`src/rtl/lcd_tpg_pkg.sv`:
```
// Shared definitions for the LCD timing generator / test-pattern source:
// display-mode encoding and the colour-bar table.
package lcd_tpg_pkg;

    typedef enum logic [2:0] {
        MODE_EXT    = 3'd0,
        MODE_GRAY   = 3'd1,
        MODE_RGB    = 3'd2,
        MODE_BARS   = 3'd3,
        MODE_WHITE  = 3'd4,
        MODE_GRAY50 = 3'd5,
        MODE_CHECK  = 3'd6,
        MODE_BORDER = 3'd7
    } mode_e;

    localparam int N_BARS = 8;

    // One {R,G,B} on/off triple per bar, bar 0 in the low bits:
    // white, yellow, cyan, green, magenta, red, blue, black.
    localparam logic [3*N_BARS-1:0] BAR_TABLE = {
        3'b000, 3'b001, 3'b100, 3'b101,
        3'b010, 3'b011, 3'b110, 3'b111
    };

    function automatic logic [2:0] bar_rgb(input logic [2:0] idx);
        return BAR_TABLE[3*idx +: 3];
    endfunction

endpackage

```
`src/rtl/lcd_sync_counter.sv`:
```
// Raster counters for the LCD timing generator: h/v position, active-area
// request with active-relative X/Y, and sync levels (all combinational on the counters).
module lcd_sync_counter #(
    parameter int H_ACTIVE = 800,
    parameter int H_FP     = 40,
    parameter int H_SYNC   = 1,
    parameter int H_BP     = 215,
    parameter int V_ACTIVE = 480,
    parameter int V_FP     = 10,
    parameter int V_SYNC   = 1,
    parameter int V_BP     = 34,
    parameter bit HS_POL   = 1'b0,
    parameter bit VS_POL   = 1'b0
) (
    input  logic        iCLK,
    input  logic        iRST,
    input  logic        iEN,
    output logic        oREQ,
    output logic [10:0] oX,
    output logic [9:0]  oY,
    output logic        oHS,
    output logic        oVS,
    output logic        oFRAME_START
);
    localparam logic [10:0] H_TOT     = 11'(H_SYNC + H_BP + H_ACTIVE + H_FP);
    localparam logic [10:0] H_ACT_BEG = 11'(H_SYNC + H_BP);
    localparam logic [10:0] H_ACT_END = 11'(H_SYNC + H_BP + H_ACTIVE);
    localparam logic [10:0] H_SYNC_L  = 11'(H_SYNC);
    localparam logic [9:0]  V_TOT     = 10'(V_SYNC + V_BP + V_ACTIVE + V_FP);
    localparam logic [9:0]  V_ACT_BEG = 10'(V_SYNC + V_BP);
    localparam logic [9:0]  V_ACT_END = 10'(V_SYNC + V_BP + V_ACTIVE);
    localparam logic [9:0]  V_SYNC_L  = 10'(V_SYNC);

    logic [10:0] h_cnt;
    logic [9:0]  v_cnt;
    logic        run;
    logic        h_act;
    logic        v_act;

    // Disable holds the raster at the origin so enabling always starts a fresh frame.
    always_ff @(posedge iCLK) begin
        if (iRST || !iEN) begin
            h_cnt <= '0;
            v_cnt <= '0;
        end else if (h_cnt == H_TOT - 11'd1) begin
            h_cnt <= '0;
            v_cnt <= (v_cnt == V_TOT - 10'd1) ? '0 : v_cnt + 10'd1;
        end else begin
            h_cnt <= h_cnt + 11'd1;
        end
    end

    assign run   = iEN && !iRST;
    assign h_act = (h_cnt >= H_ACT_BEG) && (h_cnt < H_ACT_END);
    assign v_act = (v_cnt >= V_ACT_BEG) && (v_cnt < V_ACT_END);

    assign oREQ         = run && h_act && v_act;
    assign oX           = oREQ ? (h_cnt - H_ACT_BEG) : '0;
    assign oY           = oREQ ? (v_cnt - V_ACT_BEG) : '0;
    assign oHS          = (run && (h_cnt < H_SYNC_L)) ? HS_POL : ~HS_POL;
    assign oVS          = (run && (v_cnt < V_SYNC_L)) ? VS_POL : ~VS_POL;
    assign oFRAME_START = run && (h_cnt == '0) && (v_cnt == '0);

endmodule

```
`src/rtl/lcd_timing_gen_param.sv`:
```
// Parametrised LCD timing generator and test-pattern source (pass-through or built-in patterns).
// Define LCD_TPG_CHECKER_EN to build the checkerboard (mode 6) and bordered bars (mode 7).
module lcd_timing_gen_param
    import lcd_tpg_pkg::*;
#(
    parameter int H_ACTIVE = 800,
    parameter int H_FP     = 40,
    parameter int H_SYNC   = 1,
    parameter int H_BP     = 215,
    parameter int V_ACTIVE = 480,
    parameter int V_FP     = 10,
    parameter int V_SYNC   = 1,
    parameter int V_BP     = 34,
    parameter bit HS_POL   = 1'b0,
    parameter bit VS_POL   = 1'b0,
    parameter int COLOR_W  = 8
) (
    input  logic               iCLK,
    input  logic               iRST,
    input  logic               iEN,
    input  logic [2:0]         iDISPLAY_MODE,
    input  logic [COLOR_W-1:0] iPIX_R,
    input  logic [COLOR_W-1:0] iPIX_G,
    input  logic [COLOR_W-1:0] iPIX_B,
    output logic               oREQ,
    output logic [10:0]        oX,
    output logic [9:0]         oY,
    output logic               oHD,
    output logic               oVD,
    output logic               oDEN,
    output logic [COLOR_W-1:0] oLCD_R,
    output logic [COLOR_W-1:0] oLCD_G,
    output logic [COLOR_W-1:0] oLCD_B,
    output logic               oSOF,
    output logic               oEOL
);
    localparam int                 BAR_W        = H_ACTIVE / N_BARS;
    localparam int                 BAR_CW       = $clog2(BAR_W + 1);
    localparam logic [BAR_CW-1:0]  BAR_LAST     = BAR_CW'(BAR_W - 1);
    localparam logic [10:0]        X_LAST       = 11'(H_ACTIVE - 1);
    localparam logic [9:0]         Y_THIRD      = 10'(V_ACTIVE / 3);
    localparam logic [9:0]         Y_TWO_THIRDS = 10'(2 * V_ACTIVE / 3);
    localparam logic [COLOR_W-1:0] C_FULL       = '1;
    localparam logic [COLOR_W-1:0] C_MID        = {1'b0, {(COLOR_W-1){1'b1}}};

    logic               vld_p0;
    logic               hs_p0;
    logic               vs_p0;
    logic               frame_start_p0;
    logic               sof_p0;
    logic               eol_p0;
    logic [10:0]        x_p0;
    logic [9:0]         y_p0;
    logic [COLOR_W-1:0] ramp_p0;
    logic [2:0]         bar_p0;
    logic [COLOR_W-1:0] r_p0;
    logic [COLOR_W-1:0] g_p0;
    logic [COLOR_W-1:0] b_p0;

    mode_e              mode_q;
    logic [BAR_CW-1:0]  bar_col;
    logic [2:0]         bar_idx;

    lcd_sync_counter #(
        .H_ACTIVE (H_ACTIVE),
        .H_FP     (H_FP),
        .H_SYNC   (H_SYNC),
        .H_BP     (H_BP),
        .V_ACTIVE (V_ACTIVE),
        .V_FP     (V_FP),
        .V_SYNC   (V_SYNC),
        .V_BP     (V_BP),
        .HS_POL   (HS_POL),
        .VS_POL   (VS_POL)
    ) u_sync (
        .iCLK         (iCLK),
        .iRST         (iRST),
        .iEN          (iEN),
        .oREQ         (vld_p0),
        .oX           (x_p0),
        .oY           (y_p0),
        .oHS          (hs_p0),
        .oVS          (vs_p0),
        .oFRAME_START (frame_start_p0)
    );

    assign oREQ   = vld_p0;
    assign oX     = x_p0;
    assign oY     = y_p0;
    assign sof_p0 = vld_p0 && (x_p0 == '0) && (y_p0 == '0);
    assign eol_p0 = vld_p0 && (x_p0 == X_LAST);

    // The raster origin is inside the sync region, so a mode loaded there
    // is in place before the first visible pixel of the frame.
    always_ff @(posedge iCLK) begin
        if (iRST) begin
            mode_q <= MODE_EXT;
        end else if (frame_start_p0) begin
            mode_q <= mode_e'(iDISPLAY_MODE);
        end
    end

    // Bar position tracks x_p0 without a divide; it returns to zero at every line end.
    always_ff @(posedge iCLK) begin
        if (iRST || !vld_p0) begin
            bar_col <= '0;
            bar_idx <= '0;
        end else if (bar_col == BAR_LAST) begin
            bar_col <= '0;
            bar_idx <= bar_idx + 3'd1;
        end else begin
            bar_col <= bar_col + BAR_CW'(1);
        end
    end

`ifdef LCD_TPG_CHECKER_EN
    localparam logic [9:0] Y_LAST = 10'(V_ACTIVE - 1);
    logic border_p0;
    assign border_p0 = (x_p0 == '0) || (x_p0 == X_LAST) || (y_p0 == '0) || (y_p0 == Y_LAST);
`endif

    always_comb begin
        r_p0    = '0;
        g_p0    = '0;
        b_p0    = '0;
        ramp_p0 = x_p0[COLOR_W-1:0];
        bar_p0  = bar_rgb(bar_idx);
        case (mode_q)
            MODE_EXT: begin
                r_p0 = iPIX_R;
                g_p0 = iPIX_G;
                b_p0 = iPIX_B;
            end
            MODE_GRAY: begin
                r_p0 = ramp_p0;
                g_p0 = ramp_p0;
                b_p0 = ramp_p0;
            end
            MODE_RGB: begin
                if (y_p0 < Y_THIRD)           r_p0 = ramp_p0;
                else if (y_p0 < Y_TWO_THIRDS) g_p0 = ramp_p0;
                else                          b_p0 = ramp_p0;
            end
            MODE_BARS: begin
                r_p0 = {COLOR_W{bar_p0[2]}};
                g_p0 = {COLOR_W{bar_p0[1]}};
                b_p0 = {COLOR_W{bar_p0[0]}};
            end
            MODE_WHITE: begin
                r_p0 = C_FULL;
                g_p0 = C_FULL;
                b_p0 = C_FULL;
            end
            MODE_GRAY50: begin
                r_p0 = C_MID;
                g_p0 = C_MID;
                b_p0 = C_MID;
            end
`ifdef LCD_TPG_CHECKER_EN
            MODE_CHECK: begin
                r_p0 = {COLOR_W{x_p0[5] ^ y_p0[5]}};
                g_p0 = {COLOR_W{x_p0[5] ^ y_p0[5]}};
                b_p0 = {COLOR_W{x_p0[5] ^ y_p0[5]}};
            end
            MODE_BORDER: begin
                r_p0 = {COLOR_W{border_p0 | bar_p0[2]}};
                g_p0 = {COLOR_W{border_p0 | bar_p0[1]}};
                b_p0 = {COLOR_W{border_p0 | bar_p0[0]}};
            end
`endif
            default: begin
                r_p0 = '0;
                g_p0 = '0;
                b_p0 = '0;
            end
        endcase
    end

    // ---- stage 0 -> stage 1: all panel-side outputs registered together ----
    always_ff @(posedge iCLK) begin
        if (iRST) begin
            oDEN   <= 1'b0;
            oHD    <= ~HS_POL;
            oVD    <= ~VS_POL;
            oSOF   <= 1'b0;
            oEOL   <= 1'b0;
            oLCD_R <= '0;
            oLCD_G <= '0;
            oLCD_B <= '0;
        end else begin
            oDEN   <= vld_p0;
            oHD    <= hs_p0;
            oVD    <= vs_p0;
            oSOF   <= sof_p0;
            oEOL   <= eol_p0;
            oLCD_R <= vld_p0 ? r_p0 : '0;
            oLCD_G <= vld_p0 ? g_p0 : '0;
            oLCD_B <= vld_p0 ? b_p0 : '0;
        end
    end

endmodule

```
`config.mk`:
```
export PLATFORM = asap7
export DESIGN_NAME = lcd_timing_gen_param
export DESIGN_NICKNAME = d
export VERILOG_FILES = /design/src/rtl/lcd_tpg_pkg.sv /design/src/rtl/lcd_sync_counter.sv /design/src/rtl/lcd_timing_gen_param.sv
export SDC_FILE = /design/constraint.sdc
export NUM_CORES = 1
export LEC_CHECK = 0
export BUFFER_PORTS_ARGS = -buffer_cell BUFx2_ASAP7_75t_R
export CORE_UTILIZATION = 31
export CORNER = BC
export DETAILED_ROUTE_END_ITERATION = 12
export MAX_ROUTING_LAYER = M5
export PLACE_DENSITY = 0.54
export SLEW_MARGIN = 20
export SYNTH_ARGS = -nofsm -noshare
export SYNTH_HDL_FRONTEND = slang
export SYNTH_SLANG_ARGS = --single-unit
```
`constraint.sdc`:
```
# times in ps, capacitances in fF
create_clock -name iCLK -period 300 [get_ports iCLK]
set_input_delay 45 -clock iCLK [delete_from_list [all_inputs] [get_ports iCLK]]
set_output_delay 45 -clock iCLK [all_outputs]
set_load 1 [all_outputs]
```
==> run metrics, run 1 <==
HPWL after DPL a little over 1000 um; via density per instance 6.94; share of cells above drive strength 1 approximately two fifths; I/O pin total roughly 80; worst-skew pair later-pin latency approximately 48 ps; Core Area between 150 and 200 um^2; synth warn 1; Num CTS Buffers 9; syn_area_per_cell approximately 0.12 um^2; clk_skew between 3 and 4 ps; Period minus WS final around 300 ps; ANT nets after route 0; clock buffer depth 2; Seq/Total Area, Yosys between 30% and 40%; crit path max fanout 26; crit path kind flop to output port; Die H ~15 um; first-pass GRT wire length roughly 2000 um; DR WL/cell ~2.2 um; CTS root buf BUFx4; CP Launch Point u_sync.v_cnt[8]; drc violations 0; final setup fails 0; Max Cap Viol 0; Routed WL roughly 1400 um; Worst R2R Start u_sync.v_cnt[8]; total gr overflow 0; Data arrival, critical path roughly 250 ps; H-Tree Depth 3; Worst-Margin Slew 91.2 ps; CTS Sinks 66; IO buf count a little under 80; Leak Pwr 43.7 nW; placed inst area slightly above 60 um^2; final hold viol count 0; M3 Routed Length 658 um; worst setup margin roughly 8.6 ps; pwr dens approximately 11000 nW/um^2; GPL Wtd Cong between 0.6 and 0.7; reg2reg setup slack ~40 ps; M4 WL post-DR ~120 um; Max Clock Freq approximately 3400 MHz; Layout area overhead 19.2%; FP Rows 49; Die X 15.3 um; ANT cells 0; Vias 4356; VDD IR max just over 3 mV; final slew viol count 0; Mapped Cells around 450; min-delay src iDISPLAY_MODE[0]; vias in the first global route about 4k; M2 Routed Length roughly 530 um; pre-CTS setup slack approximately 31 ps; CTS tree built; synthesized area 55.2 um^2; Finished Cell Area about 66 um^2; Die ar. 235 um^2; CP startpoint kind flop; commonest non-fill, non-tap cell in the layout BUFx2; Power Total between 0.0007 and 0.0008 W; initial core utilization 31.4%; Reg clk slew, reported paths roughly 18 ps; initial DRC count 68; Seq cells post-synth 66; Synth cell types 36; Primary FF master, synth DFFHQNx1; most frequent cells in the layout 79 x BUFx2, 63 x DFFHQNx1, 60 x AND3x1; First-pass DRT Iterations 4; Rel. slew slack 71.5%; Post-CTS Hold Buffers 0; Final period util 97.1%; RSZ-0062 raised after global routing false; status completed; TNS Setup 0 ps; asr flop ratio synth 0%; Critical Path RT around 260 ps; GRT Util Overall under 10%; endpoint class of the critical path output port; fin nets between 500 and 600; pin count of the biggest net entering global routing 27; Hold Crit Class input pin to flop
## worst max-delay path, cell delays in order (launching register included)
cell	delay (ps)
DFFHQNx1	51
AND3x1	31
OA22x2	22
AND5x2	32
BUFx6f	22
AND3x1	22
BUFx2	14
## logic make-up (layout without fill, tap and decap cells)
| family | count (synthesis) | after routing | share of synthesized area [%] |
|---|---|---|---|
| buffers and inverters | 91 | 175 | 9.94 |
| xor gates and xnor gates | 17 | 17 | 4.94 |
| other | 1 | 2 | 0.0793 |
| AOI/OAI and AO/OA | 100 | 100 | 21.3 |
| and+or+nand+nor | 170 | 170 | 28.9 |
| DFF | 66 | 66 | 34.9 |
## routing by layer
layer | track usage [%] | vias to the layer above | part of all wire (%)
M6 | - | 0 | 0
M4 | 1.91 | 49 | 8.6
M5 | 2.66 | 0 | 3.7
M2 | 15.2 | 2325 | 39
M3 | 14.2 | 257 | 49
M1 | - | 1725 | -
M7 | - | - | 0
## final cells by class
type	count	area, um^2
clock buffer	14	2.33
clock inverter	2	0.219
fill	884	110
inverter	56	2.51
multi-input combinational	287	30.5
sequential	66	19.3
tap	98	2.86
tie	2	0.0875
timing repair buffer	102	7.93
timing repair inverter	1	0.0583
## repair_timing
action,4_1_cts,5_1_grt
gates resized for setup,7,1
pin swaps,1,1
cloned,1,0
setup buffers,5,2
endpoints found under the setup margin,16,15
## per-stage QoR
step	utilization, %	hold WS, ps	std cells
5_1_grt	37.4	14.0	628
3_3_place_gp	35.4	47.8	604
2_1_floorplan	-	45.5	446
4_1_cts	37.3	15.1	626
6_report	37.4	17.4	628
3_5_place_dp	35.4	47.9	604
## registers in the layout, summed over array words and instances (netlist names), 3 cells and up
signal and flops:
bar_col 7, bar_idx 3, bar_p0 3, mode_q 3, oLCD_B 8, oLCD_G 8, oLCD_R 8, u_sync.h_cnt 11
u_sync.v_cnt 10
## synthesized netlist by cell type (all sizes together) (7+ instances only)
master	n	area, um^2
AO21	22	1.92
AND3	61	5.45
AO32	16	1.98
NOR2	11	0.962
XOR2	10	1.60
DFFHQN	66	19.2
AND2	16	1.40
XNOR2	7	1.12
OA21	15	1.53
AO221	19	2.77
OAI21	13	1.52
INV	56	2.49
OR2	13	1.14
NAND2	25	2.25
OR3	17	1.49
BUF	35	2.99
OA211	8	0.933
AND4	9	0.919
## where the power goes
group | switching, W | total, W | internal [W]
clock | 0.000137 | 0.000352 | 0.000215
combinational | 0.0000266 | 0.0000593 | 0.0000327
sequential | 0.00000363 | 0.000336 | 0.000332
total | 0.000167 | 0.000747 | 0.000579
## path summary, 6_finish.rpt
| check | end | cells after the start |
|---|---|---|
| max | oY[4] | 6 |
| min | mode_q[0] | 2 |
| max reg2reg | oLCD_G[5] | 8 |
| min reg2reg | bar_p0[1] | 2 |
No activity file was read; power rests on OpenSTA's default activity.
==> run 2: changes to the inputs <==
- CORE_UTILIZATION: 31 -> 50
- GPL_TIMING_DRIVEN: unset -> 0
- PLACE_DENSITY: 0.54 -> 0.77
==> run metrics, run 2 (synthesis gave the netlist of run 1 again) <==
status completed; DR WL/cell between 1.5 and 2 um; H-Tree Depth 3; Finished Cell Area approximately 66 um^2; M2 Routed Length between 400 and 500 um; Data arrival, critical path 250 ps; CP bufs+invs 3; clock buffer depth 2; ANT cells 0; RSZ-0062 raised after global routing true; I/O pin total 81; Worst-Margin Slew between 60 and 70 ps; placed inst area between 60 and 70 um^2; Period minus WS final about 290 ps; worst hold margin about 16 ps; drc violations 0; delay-heaviest family, CP compound AO/OA/AOI/OAI gates; Max Cap Viol 0; vias in the first global route about 4.1k; pwr dens 9360 nW/um^2; max FFs per register 11; M4 WL post-DR around 120 um; GRT Util Overall about 13%; Worst path max stage delay 44 ps; CP max-delay cell DFFHQNx1; first-pass GRT wire length 1930 um; HPWL after DPL ~910 um; Rel. slew slack 81.0%; IO buf count 78; VDD IR max ~3.8 mV; Num CTS Buffers 9; FP Rows 38; final hold viol count 0; Die H around 13 um; Vias 4470; via density per instance approximately 7.2; Hold Crit Class input pin to flop; crit path kind flop to output port; most frequent cells in the layout 98 x BUFx2, 65 x DFFHQNx1, 59 x AND3x1; Core Area ~110 um^2; commonest non-fill, non-tap cell in the layout BUFx2; final core occ between 60% and 70%; Routed WL between 1000 and 1500 um; CTS root buf BUFx2; fin nets about 570; worst-skew pair later-pin latency 47 ps; total gr overflow 0; crit path max fanout 9; top sig layer M5; Die ar. around 160 um^2; share of cells above drive strength 1 40.5%; Layout area overhead 19.9%; CTS tree built; endpoint class of the critical path output port; CP startpoint kind flop; initial core utilization between 50% and 60%; Critical Path RT 255 ps; Max Clock Freq 3390 MHz; First-pass DRT Iterations 4; CTS Sinks 66; Final period util between 90 and 100%; clk_skew about 3.5 ps; largest reg by FF count u_sync.h_cnt; final slew viol count 0; final setup fails 0; initial DRC count roughly 110; Leak Pwr about 46 nW; ANT nets after route 0; Die X 12.5 um; GPL Wtd Cong 0.615; CP cell instances OA211x2 -> AO211x2 -> AND5x2 -> BUFx6f -> BUFx12f -> AND3x1 -> BUFx3; M3 Routed Length roughly 620 um; Reg clk slew, reported paths approximately 25 ps; Largest regs u_sync.h_cnt x11, u_sync.v_cnt x10; pin count of the biggest net entering global routing 20
[run 2: timing repair]
action                     in CTS  in global routing
setup buffers                   8                  2
pin swaps                       5                  4
setup endpoints to repair      19                 19
hold buffers                    0                  0
gates resized for setup        14                 26
[run 2: worst paths after layout]
check | startpoint | end | slack (ps) | cells past startpoint
setup / recovery | u_sync.v_cnt[2] | oY[0] | 5 | 7
hold / removal | iDISPLAY_MODE[1] | mode_q[1] | 16 | 2
setup reg to reg | u_sync.h_cnt[4] | u_sync.v_cnt[9] | 39 | 7
hold reg to reg | bar_idx[2] | bar_p0[1] | 48 | 2
[run 2: cell type report]
class	instances	area (um^2)
Multi-Input combinational cell	287	30.7
Clock inverter	1	0.0729
Sequential cell	66	19.3
Clock buffer	14	1.39
Inverter	56	2.51
Timing Repair Buffer	88	6.88
Buffer	29	3.02
Tap cell	76	2.22
Fill cell	544	41.3
Tie cell	2	0.0875
[run 2: per-stage QoR]
| step | setup TNS, ps | total power (W) | setup slack, ps | cells |
|---|---|---|---|---|
| floorplan | 0 | 0.000396 | 35.9 | 446 |
| global placement | 0 | 0.000409 | 4.22 | 600 |
| detailed placement | 0 | 0.000410 | 4.90 | 600 |
| CTS | -32.6 | 0.000619 | -3.37 | 620 |
| global route | -21.8 | 0.000634 | -3.14 | 619 |
| finish | 0 | 0.000619 | 5.39 | 619 |
[run 2: power breakdown]
part | internal, W | leakage, nW | switching, W
clock | 0.000103 | 1.07 | 0.000120
sequential | 0.000331 | 10.7 | 0.00000193
combinational | 0.0000350 | 33.7 | 0.0000286
total | 0.000469 | 45.5 | 0.000150
[run 2: worst reg2reg max path, stage by stage (launching register included)]
cell and delay (ps):
DFFHQNx1 41, BUFx6f 18, OR5x1 47, OR4x1 35, OR5x1 42, OR3x1 28
XOR2x2 27, OA21x2 15
[run 2: per-layer routing]
metal,vias up,global-route usage [%]
M7,-,-
M6,0,-
M5,0,3.47
M4,60,2.55
M3,302,20.2
M2,2356,21.3
M1,1752,-
